===== config.mk =====
export PLATFORM = ihp-sg13g2
export DESIGN_NAME = csa_resolve_89_flat
export DESIGN_NICKNAME = d
export VERILOG_FILES = /design/src/rtl/csa_resolve_89_if.sv /design/src/rtl/csa_resolve_89.sv /design/src/flat_wrapper.sv
export SDC_FILE = /design/constraint.sdc
export NUM_CORES = 1
export LEC_CHECK = 0
export BUFFER_PORTS_ARGS = -buffer_cell sg13g2_buf_4
export CORE_MARGIN = 20
export CORE_UTILIZATION = 30
export CTS_CLUSTER_DIAMETER = 50
export DETAILED_ROUTE_END_ITERATION = 12
export SETUP_SLACK_MARGIN = 0.02
export SLEW_MARGIN = 0
export SYNTH_ARGS = -nofsm -noshare
export SYNTH_HDL_FRONTEND = slang
export SYNTH_SLANG_ARGS = --single-unit

===== constraint.sdc =====
create_clock -name clk -period 6.4 [get_ports clk]
set_input_delay 0.32 -clock clk [delete_from_list [all_inputs] [get_ports clk]]
set_output_delay 0.32 -clock clk [all_outputs]
set_load 0.005 [all_outputs]

===== src/rtl/csa_resolve_89_if.sv =====
// Operand/result handshake bundle for the carry-save resolver.
// master drives operands and out_ready; slave is the resolver.
interface csa_resolve_89_if #(
  parameter int WIDTH = 89
);
  logic             in_valid;
  logic             in_ready;
  logic [WIDTH-1:0] c_in;
  logic [WIDTH-1:0] s_in;
  logic             out_valid;
  logic             out_ready;
  logic [WIDTH-1:0] sum;
  logic             cout;

  modport master (
    output in_valid, c_in, s_in, out_ready,
    input  in_ready, out_valid, sum, cout
  );

  modport slave (
    input  in_valid, c_in, s_in, out_ready,
    output in_ready, out_valid, sum, cout
  );
endinterface


===== src/rtl/csa_resolve_89.sv =====
// Chunked carry-propagate adder: resolves {c,s} carry-save pairs
// into binary, one CHUNK-bit slice per cycle.
module csa_resolve_89 #(
  parameter int WIDTH = 89,
  parameter int CHUNK = 30
) (
  input  logic            clk,
  input  logic            rst,
  csa_resolve_89_if.slave io
);
  localparam int NCHUNK = (WIDTH + CHUNK - 1) / CHUNK;
  localparam int LASTW  = WIDTH - (NCHUNK - 1) * CHUNK;
  localparam int IW     = (NCHUNK > 1) ? $clog2(NCHUNK) : 1;

  typedef enum logic [1:0] {IDLE, ADD, DONE} state_t;

  state_t           state;
  state_t           nstate;
  logic [IW-1:0]    idx;
  logic             carry;
  logic [WIDTH-1:0] c_q;
  logic [WIDTH-1:0] s_q;
  logic [WIDTH-1:0] sum_q;
  logic             cout_q;

  logic [31:0]      shamt;
  logic [CHUNK-1:0] cs;
  logic [CHUNK-1:0] ss;
  logic [CHUNK:0]   add;
  logic [WIDTH-1:0] mask;
  logic [WIDTH-1:0] ins;
  logic             last;
  logic             accept;

  assign accept = io.in_valid & io.in_ready;
  assign last   = (idx == IW'(NCHUNK - 1));

  // Slice select; bits above WIDTH shift in as zero, so the
  // last slice's carry-out lands at add[LASTW].
  always_comb begin
    shamt = 32'(idx) * 32'(CHUNK);
    cs    = CHUNK'(c_q >> shamt);
    ss    = CHUNK'(s_q >> shamt);
    add   = {1'b0, cs} + {1'b0, ss} + (CHUNK+1)'(carry);
    mask  = WIDTH'({CHUNK{1'b1}}) << shamt;
    ins   = WIDTH'(add[CHUNK-1:0]) << shamt;
  end

  always_ff @(posedge clk or posedge rst) begin
    if (rst) state <= IDLE;
    else     state <= nstate;
  end

  always_comb begin
    nstate = state;
    unique case (state)
      IDLE:    if (accept) nstate = ADD;
      ADD:     if (last) nstate = DONE;
      DONE:    if (io.out_ready) nstate = IDLE;
      default: nstate = IDLE;
    endcase
  end

  always_comb begin
    io.in_ready  = (state == IDLE);
    io.out_valid = (state == DONE);
  end

  always_ff @(posedge clk or posedge rst) begin
    if (rst) begin
      idx    <= '0;
      carry  <= 1'b0;
      c_q    <= '0;
      s_q    <= '0;
      sum_q  <= '0;
      cout_q <= 1'b0;
    end else begin
      unique case (state)
        IDLE: if (accept) begin
          c_q   <= io.c_in;
          s_q   <= io.s_in;
          idx   <= '0;
          carry <= 1'b0;
        end
        ADD: begin
          sum_q <= (sum_q & ~mask) | ins;
          if (last) begin
            cout_q <= add[LASTW];
            idx    <= '0;
          end else begin
            carry <= add[CHUNK];
            idx   <= idx + 1'b1;
          end
        end
        default: ;
      endcase
    end
  end

  assign io.sum  = sum_q;
  assign io.cout = cout_q;
endmodule


===== src/flat_wrapper.sv =====
// flat-port wrapper written by rule: the top's interface ports become plain ports
module csa_resolve_89_flat 
#(
  parameter int WIDTH = 89,
  parameter int CHUNK = 30
)
  (clk, rst, io_in_valid, io_c_in, io_s_in, io_out_ready, io_in_ready, io_out_valid, io_sum, io_cout);
  csa_resolve_89_if #(.WIDTH(WIDTH)) io_i ();
  input  logic clk;
  input  logic rst;
  input wire logic [$bits(io_i.in_valid)-1:0] io_in_valid;
  input wire logic [$bits(io_i.c_in)-1:0] io_c_in;
  input wire logic [$bits(io_i.s_in)-1:0] io_s_in;
  input wire logic [$bits(io_i.out_ready)-1:0] io_out_ready;
  output wire logic [$bits(io_i.in_ready)-1:0] io_in_ready;
  output wire logic [$bits(io_i.out_valid)-1:0] io_out_valid;
  output wire logic [$bits(io_i.sum)-1:0] io_sum;
  output wire logic [$bits(io_i.cout)-1:0] io_cout;
  assign io_i.in_valid = io_in_valid;
  assign io_i.c_in = io_c_in;
  assign io_i.s_in = io_s_in;
  assign io_i.out_ready = io_out_ready;
  assign io_in_ready = io_i.in_ready;
  assign io_out_valid = io_i.out_valid;
  assign io_sum = io_i.sum;
  assign io_cout = io_i.cout;
  csa_resolve_89 #(.WIDTH(WIDTH), .CHUNK(CHUNK)) u_core (.clk(clk), .rst(rst), .io(io_i));
endmodule

======== Yosys cells after proc, flatten, opt, wreduce, memory -nomap -nowiden ========
Cells that the tools add are included.
storage, ports and cells
  output and inout bits ................... 92
  register bits ........................... 273
  input port bits ......................... 182
cells by class
  shifts and indexed selects .............. 4
  equality and inequality tests ........... 7
  muxes and demuxes ....................... 10
  $mul .................................... 1
  $add $sub $neg .......................... 3
  reduce and logical (&&, ||, !) cells .... 7
  bitwise logic cells ..................... 4
operators with widths
  operator                                                                  number
  89-bit by 7-bit right shift with 30-bit output                            2
  89-bit AND                                                                1
  89-bit NOT                                                                1
  89-bit OR                                                                 1
  30-bit by 7-bit left shift with 89-bit output                             1
  30-bit by 7-bit left shift with 89-bit output (first input constant)      1
  30-bit by 30-bit adder with 31-bit output                                 1
  31-bit by 1-bit adder with 31-bit output                                  1
  2-bit two-way mux                                                         5
  2-bit by 4-bit multiplier with 6-bit output (second input constant)       1
  2-bit inequality test (second input constant)                             3
  2-bit case mux with 3 select lines                                        1
  2-bit AND reduction                                                       3
  3-bit AND reduction                                                       2
  2-bit equality test (second input constant)                               2
  2-bit case mux with 2 select lines                                        1
  2-bit by 1-bit adder with 2-bit output (second input constant)            1
  2-bit by 1-bit equality test with 1-bit output (second input constant)    1
  2-bit zero test                                                           1
  1-bit two-way mux                                                         2
  2-bit by 1-bit inequality test with 1-bit output (second input constant)  1
  1-bit case mux with 2 select lines                                        1
  2-bit nonzero test                                                        1
  1-bit AND                                                                 1

======== Logic depth before layout (Yosys ltp) ========
Gate-level depths: netlist of the first run.
  word-level depth ........................ 6
  gate-level depth with buffers ........... 17

======== Worst setup path before layout of the first run ========
OpenSTA, ideal clock, no wires.
  kind .................................... register to register
  start ................................... register u_core.idx[1]
  end ..................................... register u_core.sum_q[50] (netlist: u_core.io.sum[50])
  data required time ...................... 6.275 ns
  period minus slack after synthesis ...... 2.037 ns
  arrival ................................. 1.912 ns
  cell stages (with the launch flop) ...... 16
  path slack .............................. 4.363 ns
  setup time .............................. 0.125 ns
  buffers on the path ..................... 4
  path through ............................ dfrbpq_1 > buf_16 > buf_16 > buf_8 > mux2_1 > mux2_1 > xnor2_1 > nand3_1 > a221oi_1 > nand3_1 > o21ai_1 > buf_8 > o21ai_1 > o21ai_1 > xnor2_1 > o21ai_1
on the way
  cells in the longest elaborated chain, start to end .. 6
  elaborated cells on any way between the ends .. 10
  classes of those cells .................. add/sub (2); mul (1); shift (4); bitwise (3)
RTL lines
  element                                                                   line                                        text
  start, declared                                                           csa_resolve_89.sv:19                        logic [IW-1:0] idx;
  start signal, assigned                                                    csa_resolve_89.sv:92                        idx <= idx + 1'b1;
  2-bit by 4-bit multiplier with 6-bit output *                             csa_resolve_89.sv:41                        shamt = 32'(idx) * 32'(CHUNK);
  89-bit by 7-bit right shift with 30-bit output, on equally long branches  csa_resolve_89.sv:42, csa_resolve_89.sv:43
  30-bit by 30-bit adder with 31-bit output                                 csa_resolve_89.sv:44                        add = {1'b0, cs} + {1'b0, ss} + (CHUNK+1)'(carry);
  31-bit by 1-bit adder with 31-bit output                                  csa_resolve_89.sv:44
  30-bit by 7-bit left shift with 89-bit output                             csa_resolve_89.sv:46                        ins = WIDTH'(add[CHUNK-1:0]) << shamt;
  89-bit OR *                                                               csa_resolve_89.sv:86                        sum_q <= (sum_q & ~mask) | ins;
  end signal, assigned                                                      csa_resolve_89.sv:86
  end, declared                                                             csa_resolve_89.sv:23                        logic [WIDTH-1:0] sum_q;
Every way passes the cells marked *; elsewhere a longest branch is shown, timed or not.
A chain may end at the register's enable or synchronous reset.

======== Worst setup path in the final report of the first run ========
  start ................................... register u_core.idx[1]
  end ..................................... register u_core.sum_q[88] (netlist: u_core.io.sum[88])
Same word-level chain as after synthesis.

==> flow_metrics.tcl, run 1 <==
set metrics [dict create \
    holdCritStartpoint "io_c_in[18]" \
    core.rowCount 73 \
    setup_viol 0 \
    antennaDiodeCount 0 \
    pre_cts_ws_ps 3010 \
    outcome "complete, no violations" \
    worstReg2RegEnd "u_core.io.sum[88]$_DFFE_PP0P_" \
    dr_wl_metal4_um 729 \
    slowest_stage "buf_1" \
    cp-end-kind "flip-flop" \
    max_slew_margin_pct 79.7 \
    cp_slowest_stage_delay_ps 230 \
    cp_cell_sequence "buf_1, buf_1, buf_1, buf_1, buf_1, mux2_1, a22oi_1, xnor2_1, a221oi_1, o21ai_1, a21oi_1, o21ai_1, buf_1, a21oi_2, o21ai_1, xnor2_1, o21ai_1" \
    crit_type "flip-flop to flip-flop" \
    well_tap_count 0 \
    yosysSeqAreaShare_pct 56.0 \
    grt_pass1_wl_mm 82.8 \
    syn_nets 1336 \
    start_util_pct 30.7 \
    clockRootBuffer "buf_16" \
    gp_congestion 0.539 \
    fin_crit_ps 3380 \
    layout_common_cells "buf_4, dfrbpq_1, mux2_1" \
    drc_errors 0 \
    grt_pass1_vias 10700 \
    synth_ff_type "dfrbpq_1" \
    synth_area_per_cell_um2 20.7 \
    finClkSkew_ps 10.3 \
    grt_overflow_total 0 \
    startpoint_type "flip-flop" \
    cts_setup_buffers 0 \
    cts_resized 0 \
    drt-pass1-iter-count 4 \
    ant_nets 0 \
    first_iter_violations 401 \
    cp.required_ps 6520 \
    seq_area_um2 13400 \
    netlist_area_um2 23900 \
    finalWirelength_mm 57.3 \
    avgRoutedWirePerCell_um 36.6 \
    antenna_found_initial 0 \
    slew_violations 0 \
    rrSetupSlack_ps 3020 \
    fin_tns_setup_ps 0 \
    setup_ws_ps 3020 \
    grt_max_degree 9 \
    post-route-period-util_pct 52.8 \
    dieArea_um2 104000 \
    clk_transition_reported_paths_ps 20 \
    die_h_um 322 \
    wl_metal2_mm 28.5 \
    crit_arrival_ps 3510 \
    areaGrowthSynthToFinish_pct 30.5 \
    synth.distinct_cells 30 \
    drv_fanout 0 \
    rsz0062_at_grt "false" \
    grt_use_total_pct 7.17 \
    multi_input_area_um2 9600 \
    critPathMaxFanout 8 \
    postCtsHoldBufs 0 \
    cts_tree "built" \
    die_x_um 322 \
    port_buffers 273 \
    routed_via_density 6.16 \
    drive_gt1_share_pct 22.6 \
    cts_made_buffers 55 \
    clk_latency_ps 280 \
    core_area_um2 77700 \
    nets 1718 \
    cp_common_cell "buf_1" \
    cap_violations 0 \
    vias 9644 \
    syn_inst 1154 \
    numClockSinks 273 \
    worst_pin_slew_ps 508 \
    hold_violations 0 \
    crit-reg2reg-launch "u_core.idx[1]$_DFFE_PP0P_" \
    cts_max_level 3 \
    ys_ff_latch 273 \
    reg2reg_depth 17 \
    fmax_mhz 296 \
    holdPathEnd "u_core.c_q[18]$_DFFE_PP0P_" \
    hp-class "input port to flip-flop" \
    route.metal3.wl_mm 28.0 \
    num_io_pins 274 \
    whs_path_depth 2 \
    ys_warn_count 1 \
    top_layer "Metal4" \
    dp_hpwl_mm 47.5 \
    fillers 4615 \
    clockBufferDepth 3 \
]
[layer usage]
metal / GRT usage [%] / vias to the layer above
Metal1: - / 5054
Metal2: 16.3 / 4495
Metal3: 12.7 / 95
Metal4: 0 / 0
Metal5: 0 / -
[logic make-up (layout without fill, tap and decap cells)]
family | count (synthesis) | count (layout) | share of synthesized area, %
and+or+nand+nor | 254 | 254 | 8.42
xor gates and xnor gates | 62 | 62 | 3.77
buffers and inverters | 102 | 513 | 3.73
muxes | 254 | 254 | 19.3
AOI/OAI and AO/OA | 209 | 209 | 8.72
DFF | 273 | 273 | 56.0
[worst max-delay path: cells and delay by family (launching register included)]
family          cells  cell delay (ps)
buf+inv             6             1310
compound gates      8             1220
xor+xnor            2              310
mux                 1              210
flops               1              180
[cell usage after synthesis (all sizes together), types with 4 or more instances]
master / n / area (um2)
a21o: 6 / 76.2
a21oi: 22 / 205
a221oi: 12 / 174
a22oi: 52 / 564
and2: 14 / 127
buf: 75 / 742
dfrbpq: 273 / 13400
inv: 27 / 149
mux2: 254 / 4610
nand2: 134 / 973
nand2b: 4 / 36.3
nand3: 13 / 118
nor2: 46 / 334
nor2b: 17 / 154
nor3: 10 / 90.7
o21ai: 117 / 1060
or2: 9 / 81.6
xnor2: 38 / 552
xor2: 24 / 348
[through the flow]
stage               utilization, %  std cells  hold slack, ps  instance area [um2]
global placement              36.0       1479             276                28000
CTS                           40.1       1565             182                31200
floorplan                        -       1154             270                23900
global route                  40.1       1565             181                31200
detailed placement            36.0       1479             278                28000
finish                        40.1       1565             233                31200
[state kept, by name (all words and copies together), names as in the netlist]
name	cells
u_core.c_q	89
u_core.carry	1
u_core.idx	2
u_core.io.cout	1
u_core.io.sum	89
u_core.s_q	89
u_core.state	2
[final cells by class]
type	instances	share of cell area [%]
clock inverters	15	0.326
multi-input cells	779	30.8
clock buffers	71	9.78
inverters	27	0.478
repair buffers	400	15.7
flip-flops and latches	273	42.9
[worst max path at each step]
stage | startpoint | endpoint | slack (ps) | cells past startpoint
detailed placement | u_core.idx[1]$_DFFE_PP0P_ | u_core.io.sum[88]$_DFFE_PP0P_ | 3010 | 17
global route | u_core.idx[1]$_DFFE_PP0P_ | u_core.io.sum[88]$_DFFE_PP0P_ | 2660 | 17
CTS | u_core.idx[1]$_DFFE_PP0P_ | u_core.io.sum[88]$_DFFE_PP0P_ | 3000 | 17
finish | u_core.idx[1]$_DFFE_PP0P_ | u_core.io.sum[88]$_DFFE_PP0P_ | 3020 | 17
floorplan | rst | u_core.c_q[0]$_DFFE_PP0P_ | 1260 | 1
global placement | u_core.idx[1]$_DFFE_PP0P_ | u_core.io.sum[88]$_DFFE_PP0P_ | 3180 | 17
Power of run 1 is left out: the tool's default activity adds up to more than one toggle a clock period on the data nets, which glitch-free logic cannot reach.
==> run 2, diff against run 1 <==
--- a/config.mk
+++ b/config.mk
@@ -5,6 +5,7 @@
 export SDC_FILE = /design/constraint.sdc
 export NUM_CORES = 1
 export LEC_CHECK = 0
+export ABC_AREA = 1
 export BUFFER_PORTS_ARGS = -buffer_cell sg13g2_buf_4
 export CORE_MARGIN = 20
 export CORE_UTILIZATION = 30
==> constraint.sdc (replaced) <==
create_clock -name clk -period 2.8 [get_ports clk]
set_input_delay 0.14 -clock clk [delete_from_list [all_inputs] [get_ports clk]]
set_output_delay 0.14 -clock clk [all_outputs]
set_load 0.005 [all_outputs]
==> run 2 against run 1 <==
Die area fell by 2.9%. Cell count rose by 22%. Maximum frequency rose by 14%. Global-route usage rose by 0.83 points. Core utilization rose by 5.9 points. Synthesized cell count fell by 0.87%. Non-clock buffer count rose by 341. Clock-buffer cell count fell by 3. Critical endpoint is now u_core.carry$_DFFE_PP0P_. Flip-flop and latch count did not move. Routed wire length rose by 9.5%. Area after synthesis fell by 3.3%. The run now ends with setup timing unresolved.
==> flow_metrics.tcl, run 2 <==
set metrics [dict create \
    ant_nets 0 \
    cp_common_cell "nand2_2" \
    drc_errors 0 \
    core_area_um2 75400 \
    die_h_um 317 \
    top_usage_layer "Metal2" \
    avgRoutedWirePerCell_um 32.7 \
    num_io_pins 274 \
    syn_inst 1144 \
    synthTopCellsByCount "dfrbpq_1, mux2_1, nand2_1" \
    cts_made_buffers 53 \
    antennaDiodeCount 0 \
    gr-usage-metal2_pct 19.8 \
    vias 11000 \
    synth_top_area_share_pct 58.0 \
    routed_via_density 5.72 \
    synth_area_leaders "dfrbpq_1, mux2_1, nand2_1" \
    post_dp_cell_area_um2 27700 \
    cp.required_ps 2990 \
    synth_largest_area_cell "dfrbpq_1" \
    grt_use_total_pct 7.99 \
    dr_wl_metal4_mm 2.20 \
    yosysSeqAreaShare_pct 58.0 \
    grtUsagemetal3_pct 12.6 \
    synth.distinct_cells 31 \
    finalInstanceArea_um2 34700 \
    critPathBufInv 5 \
    cap_violations 0 \
    setup_ws_ps -171 \
    grt_overflow_total 0 \
    synth.most_common_cell "dfrbpq_1" \
    instances_no_fill 1916 \
    syn_nets 1326 \
    startpoint_type "flip-flop" \
    grt_pass1_vias 11600 \
    gp_congestion 0.553 \
    synth_area_per_cell_um2 20.2 \
    grt_max_degree 9 \
    wl_metal2_mm 33.0 \
    finalWirelength_mm 62.7 \
    dieArea_um2 101000 \
    worst_pin_slew_ps 358 \
    clockRootBuffer "buf_8" \
    final_common_cell "buf_4" \
    layout_common_cells "buf_4, dfrbpq_1, buf_1" \
    clk_transition_reported_paths_ps 20 \
    drive_gt1_share_pct 24.7 \
    clockBufferDepth 3 \
    areaGrowthSynthToFinish_pct 50.2 \
    multi_input_area_um2 8820 \
    fillers 4211 \
    cp_num_cells 38 \
    reg2reg_depth 38 \
    seq_area_um2 13400 \
    die_x_um 317 \
    critPathMaxFanout 4 \
    port_buffers 273 \
    route.metal3.wl_mm 27.5 \
    netlist_area_um2 23100 \
    crit_arrival_ps 3160 \
    setup_viol 23 \
    drt-pass1-iter-count 4 \
    slowest_stage "a221oi_1" \
    dp_hpwl_mm 46.9 \
    start_util_pct 30.6 \
    crit_type "flip-flop to flip-flop" \
    finClkSkew_ps 9.14 \
    hold_violations 0 \
    nets 2066 \
    placed_cells 1532 \
    post-route-period-util_pct 106 \
    fmax_mhz 337 \
    cts_max_level 3 \
    clk_latency_ps 330 \
    ys_warn_count 1 \
    grt_pass1_wl_mm 91.3 \
    outcome "finished with violations" \
    ys_ff_latch 273 \
    cts_tree "built" \
    core.rowCount 72 \
    first_iter_violations 555 \
    whs_path_depth 3 \
    drv_fanout 0 \
    violations "setup timing" \
    slew_violations 0 \
    hp-class "input port to flip-flop" \
    synth_ff_type "dfrbpq_1" \
    cp_slowest_stage_delay_ps 230 \
    well_tap_count 0 \
    numClockSinks 273 \
    max_slew_margin_pct 85.7 \
    hold_slack_ps 89.9 \
    cp-end-kind "flip-flop" \
    antenna_found_initial 0 \
    rsz0062_at_grt "true" \
    use_metal4_pct 0.340 \
    crit_family "simple AND/OR/NAND/NOR gates" \
    fin_crit_ps 2970 \
]
## run 2: cell types whose count changed in the layout (fill, tap and decap cells not counted), moves of 42 or more
| cell | before | now |
|---|---|---|
| dlygate4sd3_1 | 0 | 178 |
| buf_1 | 127 | 256 |
| mux2_1 | 254 | 184 |
| o21ai_1 | 117 | 58 |
| nand2_2 | 0 | 57 |
| nor2b_1 | 17 | 62 |
| a22oi_1 | 52 | 9 |
| a221oi_1 | 12 | 54 |
| nor2_1 | 46 | 88 |
## run 2: cells by family (layout without fill, tap and decap cells)
kind of cell | Yosys count | count (layout) | share of synthesized area [%]
and+or+nand+nor | 366 | 366 | 13.2
muxes | 185 | 185 | 14.6
xor gates and xnor gates | 30 | 30 | 1.89
DFF | 273 | 273 | 58.0
buffers and inverters | 120 | 892 | 4.20
AOI/OAI and AO/OA | 170 | 170 | 8.18
## run 2: area by class of cell
class,instances,share of cell area (%)
multi-input combinational,751,25.5
clock buffer,68,7.96
inverter,64,1.14
sequential,273,38.6
timing repair buffer,741,26.5
clock inverter,19,0.382
## run 2: repair_timing
action	CTS	global route
gates cloned	0	0
pin swaps	14	20
endpoints found under the setup margin	21	56
gates resized for setup	12	31
hold endpoints to repair	178	0
hold buffers	178	0
setup buffers	104	58
## run 2: path summary, 6_finish.rpt
check / startpoint / endpoint / slack, ps
worst max-delay path: u_core.idx[0]$_DFFE_PP0P_ / u_core.carry$_DFFE_PP0P_ / -170
worst min-delay path: io_out_ready / u_core.state[1]$_DFFE_PP0P_ / 90
worst max register to register: u_core.idx[0]$_DFFE_PP0P_ / u_core.carry$_DFFE_PP0P_ / -170
worst min register to register: u_core.io.sum[5]$_DFFE_PP0P_ / u_core.io.sum[5]$_DFFE_PP0P_ / 290
max in group asynchronous: rst / u_core.s_q[69]$_DFFE_PP0P_ / 1750
min in group asynchronous: rst / u_core.io.sum[73]$_DFFE_PP0P_ / 150
## run 2: metrics by stage
step                      TNS, ps  util [%]  setup WS, ps
after floorplan                 0         -           122
after global placement       -128      36.8         -73.1
after detailed placement    -1450      36.8          -173
after CTS                       0      45.6          18.0
after global routing       -10100      46.0          -459
final                       -2600      46.0          -171
## run 2: tightest hold or removal path: cells and delay by family
| kind | cells | cell delay [ps] |
|---|---|---|
| buffers and inverters | 1 | 70 |
| and+or+nand+nor | 1 | 90 |
| AOI/OAI and AO/OA | 1 | 70 |
## run 2: per-layer routing
metal	part of all wire (%)	vias to the layer above
Metal2	53	5068
Metal1	-	5650
Metal3	44	238
Metal5	0	-
Metal4	3.5	0
Power of run 2 is left out for the same reason.
